==> src/rtl/alarm_pkg.sv <==
// Shared types and constants for the alarm-clock controller.
package alarm_pkg;

  localparam logic [1:0] FIELD_SEC  = 2'd0;
  localparam logic [1:0] FIELD_MIN  = 2'd1;
  localparam logic [1:0] FIELD_HOUR = 2'd2;

  typedef enum logic [1:0] {
    IDLE   = 2'd0,
    RING   = 2'd1,
    SNOOZE = 2'd2
  } fsm_t;

  localparam logic [3:0] LSB_MAX      = 4'd9;
  localparam logic [3:0] SEC_MSB_MAX  = 4'd5;
  localparam logic [3:0] HOUR_MSB_MAX = 4'd2;
  localparam logic [3:0] HOUR_LSB_MAX = 4'd3;

  typedef struct packed {
    logic [3:0] msb;
    logic [3:0] lsb;
  } bcd2_t;

endpackage

==> src/rtl/alarm_ctrl_bcd2_inc.sv <==
// Combinational two-digit BCD incrementer; wraps to 00 after MAX_MSB:MAX_LSB.
module bcd2_inc
  import alarm_pkg::*;
#(
  parameter logic [3:0] MAX_MSB = SEC_MSB_MAX,
  parameter logic [3:0] MAX_LSB = LSB_MAX
) (
  input  bcd2_t val,
  output bcd2_t nxt
);

  always_comb begin
    nxt = val;
    if (val.msb >= MAX_MSB && val.lsb >= MAX_LSB) begin
      nxt = '0;
    end else if (val.lsb >= LSB_MAX) begin
      nxt.lsb = '0;
      nxt.msb = val.msb + 4'd1;
    end else begin
      nxt.lsb = val.lsb + 4'd1;
    end
  end

endmodule

==> src/rtl/alarm_ctrl.sv <==
// Alarm-clock UI controller: field edit, set-time pulses, match detect, ring/snooze.
// Snooze support is built only when ALARM_CTRL_SNOOZE_EN is defined.
module alarm_ctrl
  import alarm_pkg::*;
#(
  parameter int unsigned RING_SECS   = 30,
  parameter int unsigned SNOOZE_SECS = 300
) (
  input  logic       clk,
  input  logic       reset,
  input  logic       sec_tick,
  input  logic       btn_next_tick,
  input  logic       btn_inc_tick,
  input  logic       btn_on_tick,
  input  logic       btn_set_tick,
  input  logic [3:0] cur_secMSB,
  input  logic [3:0] cur_secLSB,
  input  logic [3:0] cur_minMSB,
  input  logic [3:0] cur_minLSB,
  input  logic [3:0] cur_hourMSB,
  input  logic [3:0] cur_hourLSB,
  output logic [1:0] state,
  output logic       settime,
  output logic       on,
  output logic [3:0] alarmsecMSB,
  output logic [3:0] alarmsecLSB,
  output logic [3:0] alarmminMSB,
  output logic [3:0] alarmminLSB,
  output logic [3:0] alarmhourMSB,
  output logic [3:0] alarmhourLSB,
  output logic       time_inc_sec,
  output logic       time_inc_min,
  output logic       time_inc_hour,
  output logic       ring
);

  localparam int unsigned CNT_MAX = (RING_SECS > SNOOZE_SECS) ? RING_SECS : SNOOZE_SECS;
  localparam int unsigned CNT_W   = $clog2(CNT_MAX + 1);

  fsm_t             fsm_q, fsm_d;
  logic [CNT_W-1:0] cnt_q, cnt_d;
  logic [1:0]       state_q, state_d;
  logic             settime_q, settime_d, on_q, on_d, ring_q, ring_d;
  logic             match_q, match_d, match_rise, dismiss;
  logic             time_inc_sec_q, time_inc_sec_d;
  logic             time_inc_min_q, time_inc_min_d;
  logic             time_inc_hour_q, time_inc_hour_d;
  bcd2_t            alarm_sec_q, alarm_sec_d, alarm_min_q, alarm_min_d;
  bcd2_t            alarm_hour_q, alarm_hour_d;
  bcd2_t            sec_inc, min_inc, hour_inc;

  bcd2_inc #(.MAX_MSB(SEC_MSB_MAX), .MAX_LSB(LSB_MAX)) u_sec_inc (
    .val(alarm_sec_q), .nxt(sec_inc));
  bcd2_inc #(.MAX_MSB(SEC_MSB_MAX), .MAX_LSB(LSB_MAX)) u_min_inc (
    .val(alarm_min_q), .nxt(min_inc));
  bcd2_inc #(.MAX_MSB(HOUR_MSB_MAX), .MAX_LSB(HOUR_LSB_MAX)) u_hour_inc (
    .val(alarm_hour_q), .nxt(hour_inc));

  assign match_d = on_q & ~settime_q &
                   ({cur_hourMSB, cur_hourLSB, cur_minMSB, cur_minLSB, cur_secMSB, cur_secLSB}
                    == {alarm_hour_q, alarm_min_q, alarm_sec_q});
  // Only a fresh match rings, so holding at equality after a dismiss stays quiet.
  assign match_rise = match_d & ~match_q;

`ifdef ALARM_CTRL_SNOOZE_EN
  assign dismiss = btn_next_tick | btn_set_tick | btn_on_tick;
`else
  assign dismiss = btn_next_tick | btn_set_tick | btn_on_tick | btn_inc_tick;
`endif

  always_comb begin
    state_d         = state_q;
    settime_d       = settime_q ^ btn_set_tick;
    on_d            = on_q ^ btn_on_tick;
    alarm_sec_d     = alarm_sec_q;
    alarm_min_d     = alarm_min_q;
    alarm_hour_d    = alarm_hour_q;
    time_inc_sec_d  = 1'b0;
    time_inc_min_d  = 1'b0;
    time_inc_hour_d = 1'b0;
    fsm_d           = fsm_q;
    cnt_d           = cnt_q;

    if (btn_next_tick) begin
      state_d = (state_q >= FIELD_HOUR) ? FIELD_SEC : state_q + 2'd1;
    end

    if (btn_inc_tick && fsm_q != RING) begin
      case (state_q)
        FIELD_SEC:  if (settime_q) time_inc_sec_d  = 1'b1; else alarm_sec_d  = sec_inc;
        FIELD_MIN:  if (settime_q) time_inc_min_d  = 1'b1; else alarm_min_d  = min_inc;
        FIELD_HOUR: if (settime_q) time_inc_hour_d = 1'b1; else alarm_hour_d = hour_inc;
        default: ;
      endcase
    end

    case (fsm_q)
      IDLE: begin
        if (match_rise) begin
          fsm_d = RING;
          cnt_d = '0;
        end
      end
      RING: begin
        if (dismiss) begin
          fsm_d = IDLE;
`ifdef ALARM_CTRL_SNOOZE_EN
        end else if (btn_inc_tick) begin
          fsm_d = SNOOZE;
          cnt_d = '0;
`endif
        end else if (cnt_q == CNT_W'(RING_SECS)) begin
          fsm_d = IDLE;
        end else if (sec_tick) begin
          cnt_d = cnt_q + CNT_W'(1);
        end
      end
`ifdef ALARM_CTRL_SNOOZE_EN
      SNOOZE: begin
        if (btn_on_tick) begin
          on_d  = 1'b0;
          fsm_d = IDLE;
        end else if (cnt_q == CNT_W'(SNOOZE_SECS)) begin
          fsm_d = RING;
          cnt_d = '0;
        end else if (sec_tick) begin
          cnt_d = cnt_q + CNT_W'(1);
        end
      end
`endif
      default: fsm_d = IDLE;
    endcase

    ring_d = (fsm_d == RING);
  end

  always_ff @(posedge clk) begin
    if (reset) begin
      fsm_q           <= IDLE;
      cnt_q           <= '0;
      state_q         <= FIELD_SEC;
      settime_q       <= 1'b0;
      on_q            <= 1'b0;
      ring_q          <= 1'b0;
      match_q         <= 1'b0;
      time_inc_sec_q  <= 1'b0;
      time_inc_min_q  <= 1'b0;
      time_inc_hour_q <= 1'b0;
      alarm_sec_q     <= '0;
      alarm_min_q     <= '0;
      alarm_hour_q    <= '0;
    end else begin
      fsm_q           <= fsm_d;
      cnt_q           <= cnt_d;
      state_q         <= state_d;
      settime_q       <= settime_d;
      on_q            <= on_d;
      ring_q          <= ring_d;
      match_q         <= match_d;
      time_inc_sec_q  <= time_inc_sec_d;
      time_inc_min_q  <= time_inc_min_d;
      time_inc_hour_q <= time_inc_hour_d;
      alarm_sec_q     <= alarm_sec_d;
      alarm_min_q     <= alarm_min_d;
      alarm_hour_q    <= alarm_hour_d;
    end
  end

  assign state         = state_q;
  assign settime       = settime_q;
  assign on            = on_q;
  assign ring          = ring_q;
  assign time_inc_sec  = time_inc_sec_q;
  assign time_inc_min  = time_inc_min_q;
  assign time_inc_hour = time_inc_hour_q;
  assign alarmsecMSB   = alarm_sec_q.msb;
  assign alarmsecLSB   = alarm_sec_q.lsb;
  assign alarmminMSB   = alarm_min_q.msb;
  assign alarmminLSB   = alarm_min_q.lsb;
  assign alarmhourMSB  = alarm_hour_q.msb;
  assign alarmhourLSB  = alarm_hour_q.lsb;

endmodule

==> config.mk <==
export PLATFORM = ihp-sg13g2
export DESIGN_NAME = alarm_ctrl
export DESIGN_NICKNAME = d
export VERILOG_FILES = /design/src/rtl/alarm_pkg.sv /design/src/rtl/alarm_ctrl_bcd2_inc.sv /design/src/rtl/alarm_ctrl.sv
export SDC_FILE = /design/constraint.sdc
export NUM_CORES = 1
export LEC_CHECK = 0
export BUFFER_PORTS_ARGS = -buffer_cell sg13g2_buf_2
export CAP_MARGIN = 20
export CORE_ASPECT_RATIO = 1.4
export CORE_MARGIN = 20
export CORE_UTILIZATION = 55
export CTS_CLUSTER_SIZE = 8
export DETAILED_ROUTE_END_ITERATION = 7
export PLACE_DENSITY = 0.83
export RECOVER_POWER = 25
export SLEW_MARGIN = 30
export SYNTH_ARGS = -nofsm -noshare
export SYNTH_HDL_FRONTEND = slang
export SYNTH_SLANG_ARGS = --single-unit
==> constraint.sdc <==
create_clock -name clk -period 3.15 [get_ports clk]
set_input_delay 0.63 -clock clk [delete_from_list [all_inputs] [get_ports clk]]
set_output_delay 0.63 -clock clk [all_outputs]
set_load 0.1 [all_outputs]
==> results of run 1 <==
[worst paths after layout]
path / slack (ns) / cells past startpoint / endpoint / from
max: 1.57 / 7 / cnt_q[4] / cur_minMSB[0]
min: 0.32 / 2 / cnt_q[1] / cnt_q[1]
max reg2reg: 1.70 / 6 / cnt_q[4] / alarmminMSB[0]
min reg2reg: 0.32 / 2 / cnt_q[1] / cnt_q[1]
[state kept, by name, summed over array words and instances, names as in the netlist, 2 cells and up]
register      cells
alarmsecMSB       4
alarmsecLSB       4
alarmhourMSB      4
state             2
cnt_q             9
alarmminMSB       4
alarmminLSB       4
alarmhourLSB      4
[logic make-up after synthesis]
group                     Yosys count
AOI/OAI and AO/OA                  58
buffers and inverters              27
muxes                               1
other                               1
DFF                                42
xor gates and xnor gates           23
and+or+nand+nor                   160
[where the power goes]
| group | switching (mW) | internal (mW) | total, mW |
|---|---|---|---|
| sequential | 0.00964 | 0.732 | 0.742 |
| combinational | 0.0797 | 0.0370 | 0.117 |
| clock | 0.125 | 0.111 | 0.235 |
| total | 0.214 | 0.880 | 1.09 |
[layer usage]
layer | vias up | wire [um] | share of wire
Metal4 | 0 | 572 | 0.058
Metal1 | 1311 | - | -
Metal5 | - | 0 | 0
Metal3 | 71 | 3561 | 0.36
Metal2 | 1078 | 5727 | 0.58
[placed cells by master (no fill, tap or decap), drive strengths merged]
cell    instances
a21o            1
a21oi          22
a22oi          10
and2           11
and3            3
and4            2
buf            81
dfrbpq         42
inv            24
mux2            1
nand2          25
nand2b         18
nand3          11
nand3b          5
nand4          14
nor2           29
nor2b           9
nor3           19
nor4            7
o21ai          25
or2             2
or3             2
or4             3
tiehi          42
xnor2          23
[through the flow]
| stage | cell area, um2 | hold WS (ns) | total power, mW | utilization | setup WS [ns] |
|---|---|---|---|---|---|
| floorplan | 5002 | 0.2888 | 0.8333 | - | 1.726 |
| global placement | 5516 | 0.3004 | 0.8660 | 0.6702 | 1.473 |
| detailed placement | 5516 | 0.3086 | 0.8681 | 0.6702 | 1.401 |
| CTS | 5679 | 0.3220 | 1.099 | 0.6900 | 1.654 |
| global route | 5639 | 0.3494 | 1.127 | 0.6852 | 1.512 |
| finish | 5639 | 0.3234 | 1.094 | 0.6852 | 1.569 |
[worst register-to-register path, stage by stage, from the launching register on]
cell and delay (ns):
sg13g2_dfrbpq_1 0.27, sg13g2_xnor2_1 0.16, sg13g2_nand4_1 0.14, sg13g2_nor4_1 0.23, sg13g2_and4_1 0.22, sg13g2_buf_1 0.20, sg13g2_o21ai_1 0.11
[layout make-up]
type                    count  area [um2]
repair buffers             72       622.3
multi-input cells         242        2393
flip-flops and latches     42        2058
tie cells                  42       304.8
fillers                   453        2591
clock buffers               9       130.6
clock inverters             6       32.66
inverters                  18       97.98
==> metrics.md, run 1 <==
| Metric | Value |
|---|---|
| Outcome | `complete, no violations` |
| Final non-filler cell total | `between 400 and 500` |
| Cell with the most instances after synthesis | `sg13g2_dfrbpq_1` |
| Via count of the first global-routing pass | `around 2.4k` |
| First-pass GRT wire length | `around 15000 um` |
| Hold Fails Final Rpt | `0` |
| Yosys cell types | `33` |
| Top achievable clock speed | `roughly 630 MHz` |
| Cell type with the highest aggregate area in the netlist | `sg13g2_dfrbpq_1` |
| Area of the mapped netlist | `roughly 4700 um2` |
| Clock period minus worst slack | `roughly 1.6 ns` |
| Total number of clock tree sinks | `42` |
| Final worst-path cycle share | `0.5020` |
| Grt peak-use layer | `Metal2` |
| Clock buffer count from CTS | `9` |
| Post-cts repair resize count | `0` |
| Finish-stage setup viols | `0` |
| Transition time at the pin with the least slew margin | `between 0.4 and 0.5 ns` |
| Htree depth | `3` |
| Worst hold-check path type | `register to register` |
| Count of state elements after synthesis | `42` |
| Buffers from clock root to sink, at most | `2` |
| Global-route Metal4 utilization | `0.005523` |
| Fraction of final layout cells sized beyond drive strength 1 | `0.1601` |
| Power per unit of standard cell area | `between 150 and 200 nW/um2` |
| Wire length per cell after detailed routing | `between 20 and 25 um` |
| Kind of start point of the critical path | `input port` |
| Fraction of Metal2 tracks used by global routing | `0.2381` |
| Top Ports | `63` |
| Leak Pwr | `about 180 nW` |
| Half-perimeter wire length of the detailed placement result | `7980 um` |
| Biggest area contributors in the synthesized netlist | `sg13g2_dfrbpq_1 44%, sg13g2_xnor2_1 7.1%, sg13g2_o21ai_1 4.8%, sg13g2_nor2_1 4.3%, sg13g2_a21oi_1 4.0%` |
| Post-cts hold buffer count | `0` |
| Antenna violations before repair | `0` |
| Ratio of routed vias to standard cells | `~5.7` |
| Max-slew violation count | `0` |
| Compound-gate portion of the synthesized area | `0.1176` |
| Metal3 track utilization from global routing | `0.09500` |
| Worst IR Drop VDD | `about 3400 uV` |
| Area delta synth->final | `19.86%` |
| Max-fanout violation count | `0` |
| Remaining global-route overflow | `0` |
| Max stage delay cell, worst path | `sg13g2_nor4_1` |
| Number of maximum-capacitance constraint violations | `0` |
| Post-Synthesis Cells | `312` |
| Clock slew at the register clock pins of the worst setup and hold paths | `approximately 0.040 ns` |
| CP peak stage delay | `roughly 0.23 ns` |
| Clock tree from TritonCTS | `built` |
| Std-Cell Rows | `28` |
| Antenna-violating nets left | `0` |
| Number of port buffers | `between 60 and 70` |
| Antenna Diode Count | `0` |
| Area share of and/or/nand/nor cells after synthesis | `0.3220` |
| Top-area cell type share of the netlist area | `0.4374` |
| Final nets | `458` |
| Critical Path End Type | `register` |
| Critical path, cell by cell | `buf_2 -> xnor2_1 -> nand4_1 -> nor4_1 -> and4_1 -> buf_1 -> o21ai_1` |
| Critical path start-end classification | `input port to register` |
| DRT Wirelength | `~10000 um` |
| Starting DRT DRC Count | `160` |
| Xor-xnor portion of the synthesized cell area | `0.07097` |
| Pre-antenna DRT Iters | `4` |
| TNS Setup | `0 ns` |
| Clock root buffer | `sg13g2_buf_4` |
| Placer congestion estimate | `approximately 0.53` |
| Aggregate global-route resource usage | `0.07928` |
| Number of post-CTS setup repair buffers | `0` |
| Count of warnings emitted by yosys | `1` |
| Number of tap cells inserted | `0` |
| Worst path top cell family by delay | `simple AND/OR/NAND/NOR gates` |
| Final worst clock skew | `approximately 0.0057 ns` |
| Placed cells | `between 400 and 500` |
| Worst-path fanout max | `8` |
| Total via count in the routed design | `between 2k and 2.5k` |
| Maximum number of pins on one net before global-route repair | `9` |
| Detailed-route DRC error count | `0` |
| Data required time of the worst path | `3.26 ns` |
| RSZ-0062 raised after global routing | `no` |
| Sequential-to-total area share from yosys stat | `0.4374` |
| Vertical extent of the die | `149.4 um` |
| Worst Path Arrival | `approximately 1.7 ns` |
| Combined buffer and inverter count along the critical path | `2` |
| Mean instance size in the synthesized netlist | `15.08 um2` |
| Dominant combinational cell family by area after synthesis | `simple AND/OR/NAND/NOR gates` |
| Core Footprint | `a little over 8000 um2` |
| Most used flip-flop cell after synthesis | `sg13g2_dfrbpq_1` |
| List of most frequent post-synthesis cells | `42 x sg13g2_dfrbpq_1, 28 x sg13g2_nor2_1, 25 x sg13g2_nand2_1, 25 x sg13g2_o21ai_1, 23 x sg13g2_xnor2_1` |
| Floorplan die width | `about 120 um` |
| Headroom to the max-slew limit | `0.8318` |
| Effective utilization at floorplan | `0.5716` |
| Multiplexer fraction of the synthesized cell area | `0.003857` |
| Total die area | `roughly 18000 um2` |
| Insertion delay of the later-clocked pin in the worst-skew pair | `0.23 ns` |
Note: power is estimated with default switching activity, not from simulation.
==> run 2: changes to the inputs <==
--- a/config.mk
+++ b/config.mk
@@ -5,14 +5,15 @@
 export SDC_FILE = /design/constraint.sdc
 export NUM_CORES = 1
 export LEC_CHECK = 0
+export ABC_AREA = 1
 export BUFFER_PORTS_ARGS = -buffer_cell sg13g2_buf_2
 export CAP_MARGIN = 20
 export CORE_ASPECT_RATIO = 1.4
 export CORE_MARGIN = 20
-export CORE_UTILIZATION = 55
+export CORE_UTILIZATION = 50
 export CTS_CLUSTER_SIZE = 8
 export DETAILED_ROUTE_END_ITERATION = 7
-export PLACE_DENSITY = 0.83
+export PLACE_DENSITY = 0.79
 export RECOVER_POWER = 25
 export SLEW_MARGIN = 30
 export SYNTH_ARGS = -nofsm -noshare
==> constraint.sdc (replaced) <==
create_clock -name clk -period 1.3 [get_ports clk]
set_input_delay 0.26 -clock clk [delete_from_list [all_inputs] [get_ports clk]]
set_output_delay 0.26 -clock clk [all_outputs]
set_load 0.1 [all_outputs]
==> metrics.md, run 2 <==
| Metric | Value |
|---|---|
| Post-cts hold buffer count | `0` |
| List of most frequent post-synthesis cells | `68 x sg13g2_nor2_1, 53 x sg13g2_nand2_1, 49 x sg13g2_inv_1` |
| Via count of the first global-routing pass | `2656` |
| Top Ports | `63` |
| Final worst clock skew | `approximately 0.010 ns` |
| Most repeated library cell on the critical path | `sg13g2_nor2_2` |
| Pre-antenna DRT Iters | `4` |
| Vertical extent of the die | `157.1 um` |
| Total via count in the routed design | `~2.8k` |
| CP peak stage delay | `0.21 ns` |
| Hold Fails Final Rpt | `0` |
| Antenna violations before repair | `0` |
| Insertion delay of the later-clocked pin in the worst-skew pair | `around 0.23 ns` |
| Total die area | `about 19000 um2` |
| Count of warnings emitted by yosys | `1` |
| Final nets | `550` |
| Clock tree from TritonCTS | `built` |
| Worst hold-check path type | `input port to register` |
| Largest register by flop count | `cnt_q` |
| Register-to-Register Setup Slack | `around 0.054 ns` |
| Top achievable clock speed | `between 800 and 900 MHz` |
| Remaining global-route overflow | `0` |
| Finish-stage setup viols | `0` |
| Cell type with the highest aggregate area in the netlist | `sg13g2_dfrbpq_1` |
| Post-Synthesis Cells | `roughly 380` |
| Area of the mapped netlist | `roughly 4900 um2` |
| Mean instance size in the synthesized netlist | `roughly 13 um2` |
| Max-slew violation count | `0` |
| Ratio of routed vias to standard cells | `5.384` |
| Std-Cell Rows | `30` |
| Sequential-to-total area share from yosys stat | `0.4205` |
| Worst Path Arrival | `around 1.4 ns` |
| First-pass GRT wire length | `between 15000 and 20000 um` |
| Clock period minus worst slack | `roughly 1.2 ns` |
| Worst IR Drop VDD | `3308 uV` |
| Starting DRT DRC Count | `180` |
| Pre-CTS setup slack | `-0.05792 ns` |
| Half-perimeter wire length of the detailed placement result | `8791 um` |
| Effective utilization at floorplan | `0.5197` |
| Number of port buffers | `between 60 and 70` |
| Yosys cell types | `30` |
| Worst-path fanout max | `6` |
| Flip-flop count of the largest register after layout | `9` |
| Count of state elements after synthesis | `42` |
| Aggregate global-route resource usage | `0.07737` |
| Max-fanout violation count | `0` |
| Final worst-path cycle share | `0.9584` |
| Leak Pwr | `between 200 and 250 nW` |
| Clock root buffer | `sg13g2_buf_4` |
| Placer congestion estimate | `~0.54` |
| Data required time of the worst path | `around 1.4 ns` |
| Outcome | `complete, no violations` |
| Top-area cell type share of the netlist area | `0.4205` |
| Core Footprint | `approximately 9400 um2` |
| Biggest area contributors in the synthesized netlist | `sg13g2_dfrbpq_1 42%, sg13g2_nor2_1 10%, sg13g2_nand2_1 7.9%, sg13g2_inv_1 5.5%, sg13g2_a21oi_1 4.1%` |
| Htree depth | `3` |
| Fraction of final layout cells sized beyond drive strength 1 | `0.2595` |
| Antenna Diode Count | `0` |
| Kind of start point of the critical path | `register` |
| Placed cells | `499` |
| Post-layout utilization of the core | `0.6615` |
| Maximum number of pins on one net before global-route repair | `9` |
| Detailed-route DRC error count | `0` |
| Power per unit of standard cell area | `between 400 and 500 nW/um2` |
| Critical path start-end classification | `register to register` |
| Buffers from clock root to sink, at most | `2` |
| Setup ws final | `roughly 0.054 ns` |
| Total number of clock tree sinks | `42` |
| Headroom to the max-slew limit | `0.8308` |
| DRT Wirelength | `about 11000 um` |
| Wire length per cell after detailed routing | `between 20 and 25 um` |
| Critical path, cell by cell | `xnor2_1 -> nand2_1 -> nor2_2 -> nand2_2 -> nor2_2 -> nand3_1 -> nand2_2 -> nand2_2 -> inv_4 -> nor2_2 -> nor2_2` |
| Max stage delay cell, worst path | `sg13g2_dfrbpq_2` |
| Transition time at the pin with the least slew margin | `0.4242 ns` |
| Critical Path End Type | `register` |
| Most used flip-flop cell after synthesis | `sg13g2_dfrbpq_1` |
| Cell with the most instances after synthesis | `sg13g2_nor2_1` |
| Antenna-violating nets left | `0` |
| Total power after layout | `~2.7 mW` |
| Number of tap cells inserted | `0` |
| Commonest non-fill, non-tap cells in the layout | `60 x sg13g2_nor2_1, 55 x sg13g2_inv_1, 54 x sg13g2_buf_2` |
| Clock buffer count from CTS | `9` |
| Clock slew at the register clock pins of the worst setup and hold paths | `0.05 ns` |
| Most common library cell in the layout ignoring fill and taps | `sg13g2_nor2_1` |
| RSZ-0062 raised after global routing | `yes` |
| Final non-filler cell total | `about 520` |
| Area delta synth->final | `27.29%` |
| Number of maximum-capacitance constraint violations | `0` |
| Floorplan die width | `roughly 120 um` |
-- run 2: kinds of logic after synthesis --
kind of cell | count (synthesis) | share of synthesized area
XOR/XNOR | 14 | 0.04153
AND/OR/NAND/NOR | 212 | 0.3686
AO/OA/AOI/OAI | 43 | 0.08527
buffers and inverters | 65 | 0.08269
flip-flops | 42 | 0.4205
other | 1 | 0.001483
-- run 2: stage by stage --
step	TNS (ns)	hold slack (ns)	cell area [um2]
floorplan	0	0.2788	5242
detailed placement	-0.3991	0.2919	5939
CTS	0	0.1971	6109
finish	0	0.2069	6229
global placement	-0.3227	0.2858	5939
global route	-0.3905	0.1968	6229
-- run 2: final cells by class --
type / count / area, um2
Inverter: 60 / 361.1
Fill cell: 511 / 3188
Clock inverter: 6 / 32.66
Tie cell: 42 / 304.8
Clock buffer: 10 / 137.9
Sequential cell: 42 / 2110
Timing Repair Buffer: 95 / 803.8
Multi-Input combinational cell: 269 / 2478
-- run 2: path summary, 6_finish.rpt --
| check | from | to | depth (start not counted) |
|---|---|---|---|
| max | alarmsecMSB[0] | cnt_q[3] | 11 |
| min | btn_next_tick | state[1] | 2 |
| max reg2reg | alarmsecMSB[0] | cnt_q[3] | 11 |
| min reg2reg | alarmminMSB[2] | alarmminMSB[2] | 2 |
-- run 2: layer usage --
metal	global-route usage	up-vias	routed length (um)
Metal5	0	-	34
Metal1	-	1486	-
Metal3	0.1066	84	4167
Metal4	0.002504	5	503
Metal2	0.2166	1246	6227
-- run 2: critical path, delay by kind of cell, from the launching register on --
family	cells	cell delay, ns
and+or+nand+nor	9	0.71
DFF	1	0.21
xor gates and xnor gates	1	0.15
buffers and inverters	1	0.06
-- run 2: timing repair --
item | 4_1_cts | 5_1_grt
gates resized for setup | 0 | 15
endpoints found under the setup margin | 0 | 10
setup buffers | 0 | 9
hold endpoints to repair | 0 | 0
-- run 2: power by group --
group	total (mW)	internal, mW	switching [mW]
registers	1.80	1.78	0.0204
clock network	0.599	0.277	0.321
logic	0.291	0.0928	0.198
==> run 3: changes to the inputs <==
--- a/config.mk
+++ b/config.mk
@@ -10,10 +10,10 @@
 export CAP_MARGIN = 20
 export CORE_ASPECT_RATIO = 1.4
 export CORE_MARGIN = 20
-export CORE_UTILIZATION = 50
+export CORE_UTILIZATION = 55
 export CTS_CLUSTER_SIZE = 8
 export DETAILED_ROUTE_END_ITERATION = 7
-export PLACE_DENSITY = 0.79
+export PLACE_DENSITY = 0.81
 export RECOVER_POWER = 25
 export SLEW_MARGIN = 30
 export SYNTH_ARGS = -nofsm -noshare
==> constraint.sdc (replaced) <==
create_clock -name clk -period 1.6 [get_ports clk]
set_input_delay 0.32 -clock clk [delete_from_list [all_inputs] [get_ports clk]]
set_output_delay 0.32 -clock clk [all_outputs]
set_load 0.1 [all_outputs]
==> metrics.md, run 3 (same netlist as run 2, synthesis figures left out) <==
| Metric | Value |
|---|---|
| Antenna violations before repair | `0` |
| Max-slew violation count | `0` |
| Final non-filler cell total | `498` |
| TNS Setup | `0 ns` |
| Pre-antenna DRT Iters | `4` |
| RSZ-0062 raised after global routing | `no` |
| Critical path start-end classification | `register to register` |
| Final worst-path cycle share | `0.8738` |
| Power share of the sequential group | `0.678` |
| Insertion delay of the later-clocked pin in the worst-skew pair | `approximately 0.23 ns` |
| Leak Pwr | `between 150 and 200 nW` |
| Worst path top cell family by delay | `simple AND/OR/NAND/NOR gates` |
| Headroom to the max-slew limit | `0.8318` |
| Share of power burned in combinational logic | `0.104` |
| Total via count in the routed design | `~2.7k` |
| Placer congestion estimate | `0.5451` |
| Switching Share | `0.1957` |
| Vertical extent of the die | `roughly 150 um` |
| Detailed-route DRC error count | `0` |
| First-pass GRT wire length | `roughly 16000 um` |
| Critical path, cell by cell | `xnor2_1 -> nand2_1 -> nor2_1 -> nand2_1 -> nor2_1 -> nand3_1 -> nand2_2 -> buf_1 -> nand3_1 -> a21oi_1` |
| Area delta synth->final | `20.54%` |
| Half-perimeter wire length of the detailed placement result | `between 8000 and 9000 um` |
| Number of port buffers | `62` |
| Buffers from clock root to sink, at most | `2` |
| Worst hold-check path type | `input port to register` |
| Fill cell total of the finished layout | `440` |
| Effective utilization at floorplan | `0.5838` |
| Wire length per cell after detailed routing | `20.51 um` |
| Core Footprint | `8383 um2` |
| Post-cts hold buffer count | `0` |
| Kind of start point of the critical path | `register` |
| Clock group share of total power | `0.218` |
| Number of maximum-capacitance constraint violations | `0` |
| Number of post-CTS setup repair buffers | `0` |
| Placed cells | `about 480` |
| Finish-stage setup viols | `0` |
| Floorplan die width | `roughly 120 um` |
| Htree depth | `3` |
| Worst IR Drop VDD | `between 3000 and 4000 uV` |
| Flip-flop count of the largest register after layout | `9` |
| Ratio of routed vias to standard cells | `between 5 and 6` |
| Top achievable clock speed | `~700 MHz` |
| Final worst clock skew | `0.006760 ns` |
| Clock root buffer | `sg13g2_buf_4` |
| Cell internal power dissipation | `1.725 mW` |
| Clock slew at the register clock pins of the worst setup and hold paths | `~0.04 ns` |
| Hold Fails Final Rpt | `0` |
| Max stage delay cell, worst path | `sg13g2_dfrbpq_1` |
| Via count of the first global-routing pass | `approximately 2.6k` |
| Top Ports | `63` |
| Worst-path fanout max | `6` |
| Antenna-violating nets left | `0` |
| Net switching power of the design | `about 0.42 mW` |
| Most common library cell in the layout ignoring fill and taps | `sg13g2_nor2_1` |
| Commonest non-fill, non-tap cells in the layout | `69 x sg13g2_nor2_1, 56 x sg13g2_inv_1, 53 x sg13g2_nand2_1, 53 x sg13g2_buf_2` |
| Data required time of the worst path | `approximately 1.7 ns` |
| Aggregate global-route resource usage | `0.08009` |
| Critical Path End Type | `register` |
| Antenna Diode Count | `0` |
| Max-fanout violation count | `0` |
| Total number of clock tree sinks | `42` |
| Std-Cell Rows | `28` |
| Final nets | `~530` |
| Maximum number of pins on one net before global-route repair | `9` |
| Clock period minus worst slack | `1.398 ns` |
| Clock tree from TritonCTS | `built` |
| Combined buffer and inverter count along the critical path | `1` |
| Fraction of final layout cells sized beyond drive strength 1 | `0.1807` |
| Worst Path Arrival | `1.50 ns` |
| Number of tap cells inserted | `0` |
| Transition time at the pin with the least slew margin | `about 0.42 ns` |
| Clock buffer count from CTS | `9` |
| Largest register by flop count | `cnt_q` |
| Remaining global-route overflow | `0` |
| Outcome | `complete, no violations` |
| Worst hold-check slack | `approximately 0.26 ns` |
| Total die area | `about 18000 um2` |
| DRT Wirelength | `~10000 um` |
| CP peak stage delay | `between 0.2 and 0.3 ns` |
| Power per unit of standard cell area | `approximately 360 nW/um2` |
| Starting DRT DRC Count | `188` |
| Post-cts repair resize count | `0` |
| Post-layout utilization of the core | `0.7037` |
## run 3: cell count changes in the layout (fill, tap and decap cells not counted), moves of 2 or more
cell | previous run | this run
sg13g2_nand2_2 | 8 | 6
sg13g2_buf_1 | 41 | 17
sg13g2_nor2_1 | 60 | 69
sg13g2_nor3_1 | 15 | 17
sg13g2_nand2_1 | 51 | 53
sg13g2_nor2_2 | 16 | 7
sg13g2_dfrbpq_1 | 13 | 42
sg13g2_dfrbpq_2 | 29 | 0
sg13g2_nor3_2 | 2 | 0
## run 3: worst reg2reg max path, delay by kind of cell, from the launching register on
| family | cells | stage delay [ns] |
|---|---|---|
| flip-flops | 1 | 0.25 |
| buffers and inverters | 1 | 0.15 |
| XOR/XNOR | 1 | 0.18 |
| AND/OR/NAND/NOR | 7 | 0.60 |
| AO/OA/AOI/OAI | 1 | 0.10 |
## run 3: path summary, 6_finish.rpt
kind | startpoint | end | slack [ns] | cells past startpoint
worst max-delay path | alarmminMSB[1] | cnt_q[5] | 0.20 | 10
worst min-delay path | btn_next_tick | state[0] | 0.26 | 2
worst max register to register | alarmminMSB[1] | cnt_q[5] | 0.20 | 10
worst min register to register | cnt_q[4] | cnt_q[4] | 0.30 | 2
## run 3: metrics by stage
stage | power (mW) | cell area [um2] | worst slack [ns]
after floorplan | 1.627 | 5191 | 0.1063
after global placement | 1.694 | 5768 | 0.1750
after CTS | 2.161 | 5931 | 0.2212
final | 2.144 | 5899 | 0.2019
after global routing | 2.220 | 5899 | 0.09651
after detailed placement | 1.697 | 5768 | 0.1306
## run 3: layer usage
layer | track usage | wire, um | vias up
Metal1 | - | - | 1440
Metal2 | 0.2169 | 5576 | 1130
Metal4 | 0.006874 | 782 | 0
Metal5 | 0 | 0 | -
Metal3 | 0.1091 | 3857 | 96
## run 3: area by class of cell
cell class              instances  area [um2]  share of cell area
clock buffers                   9       130.6             0.02215
clock inverters                 6       32.66            0.005537
inverters                      60       355.6             0.06029
multi-input cells             269        2413              0.4091
flip-flops and latches         42        2058              0.3488
tie cells                      42       304.8             0.05168
repair buffers                 70       604.2              0.1024
## run 3: power groups by stage
stage               logic [mW]  registers [mW]  clock network (mW)
floorplan               0.0970            1.53                   0
global placement         0.221            1.47                   0
detailed placement       0.224            1.47                   0
CTS                      0.225            1.45               0.483
global route             0.244            1.45               0.523
finish                   0.223            1.45               0.467
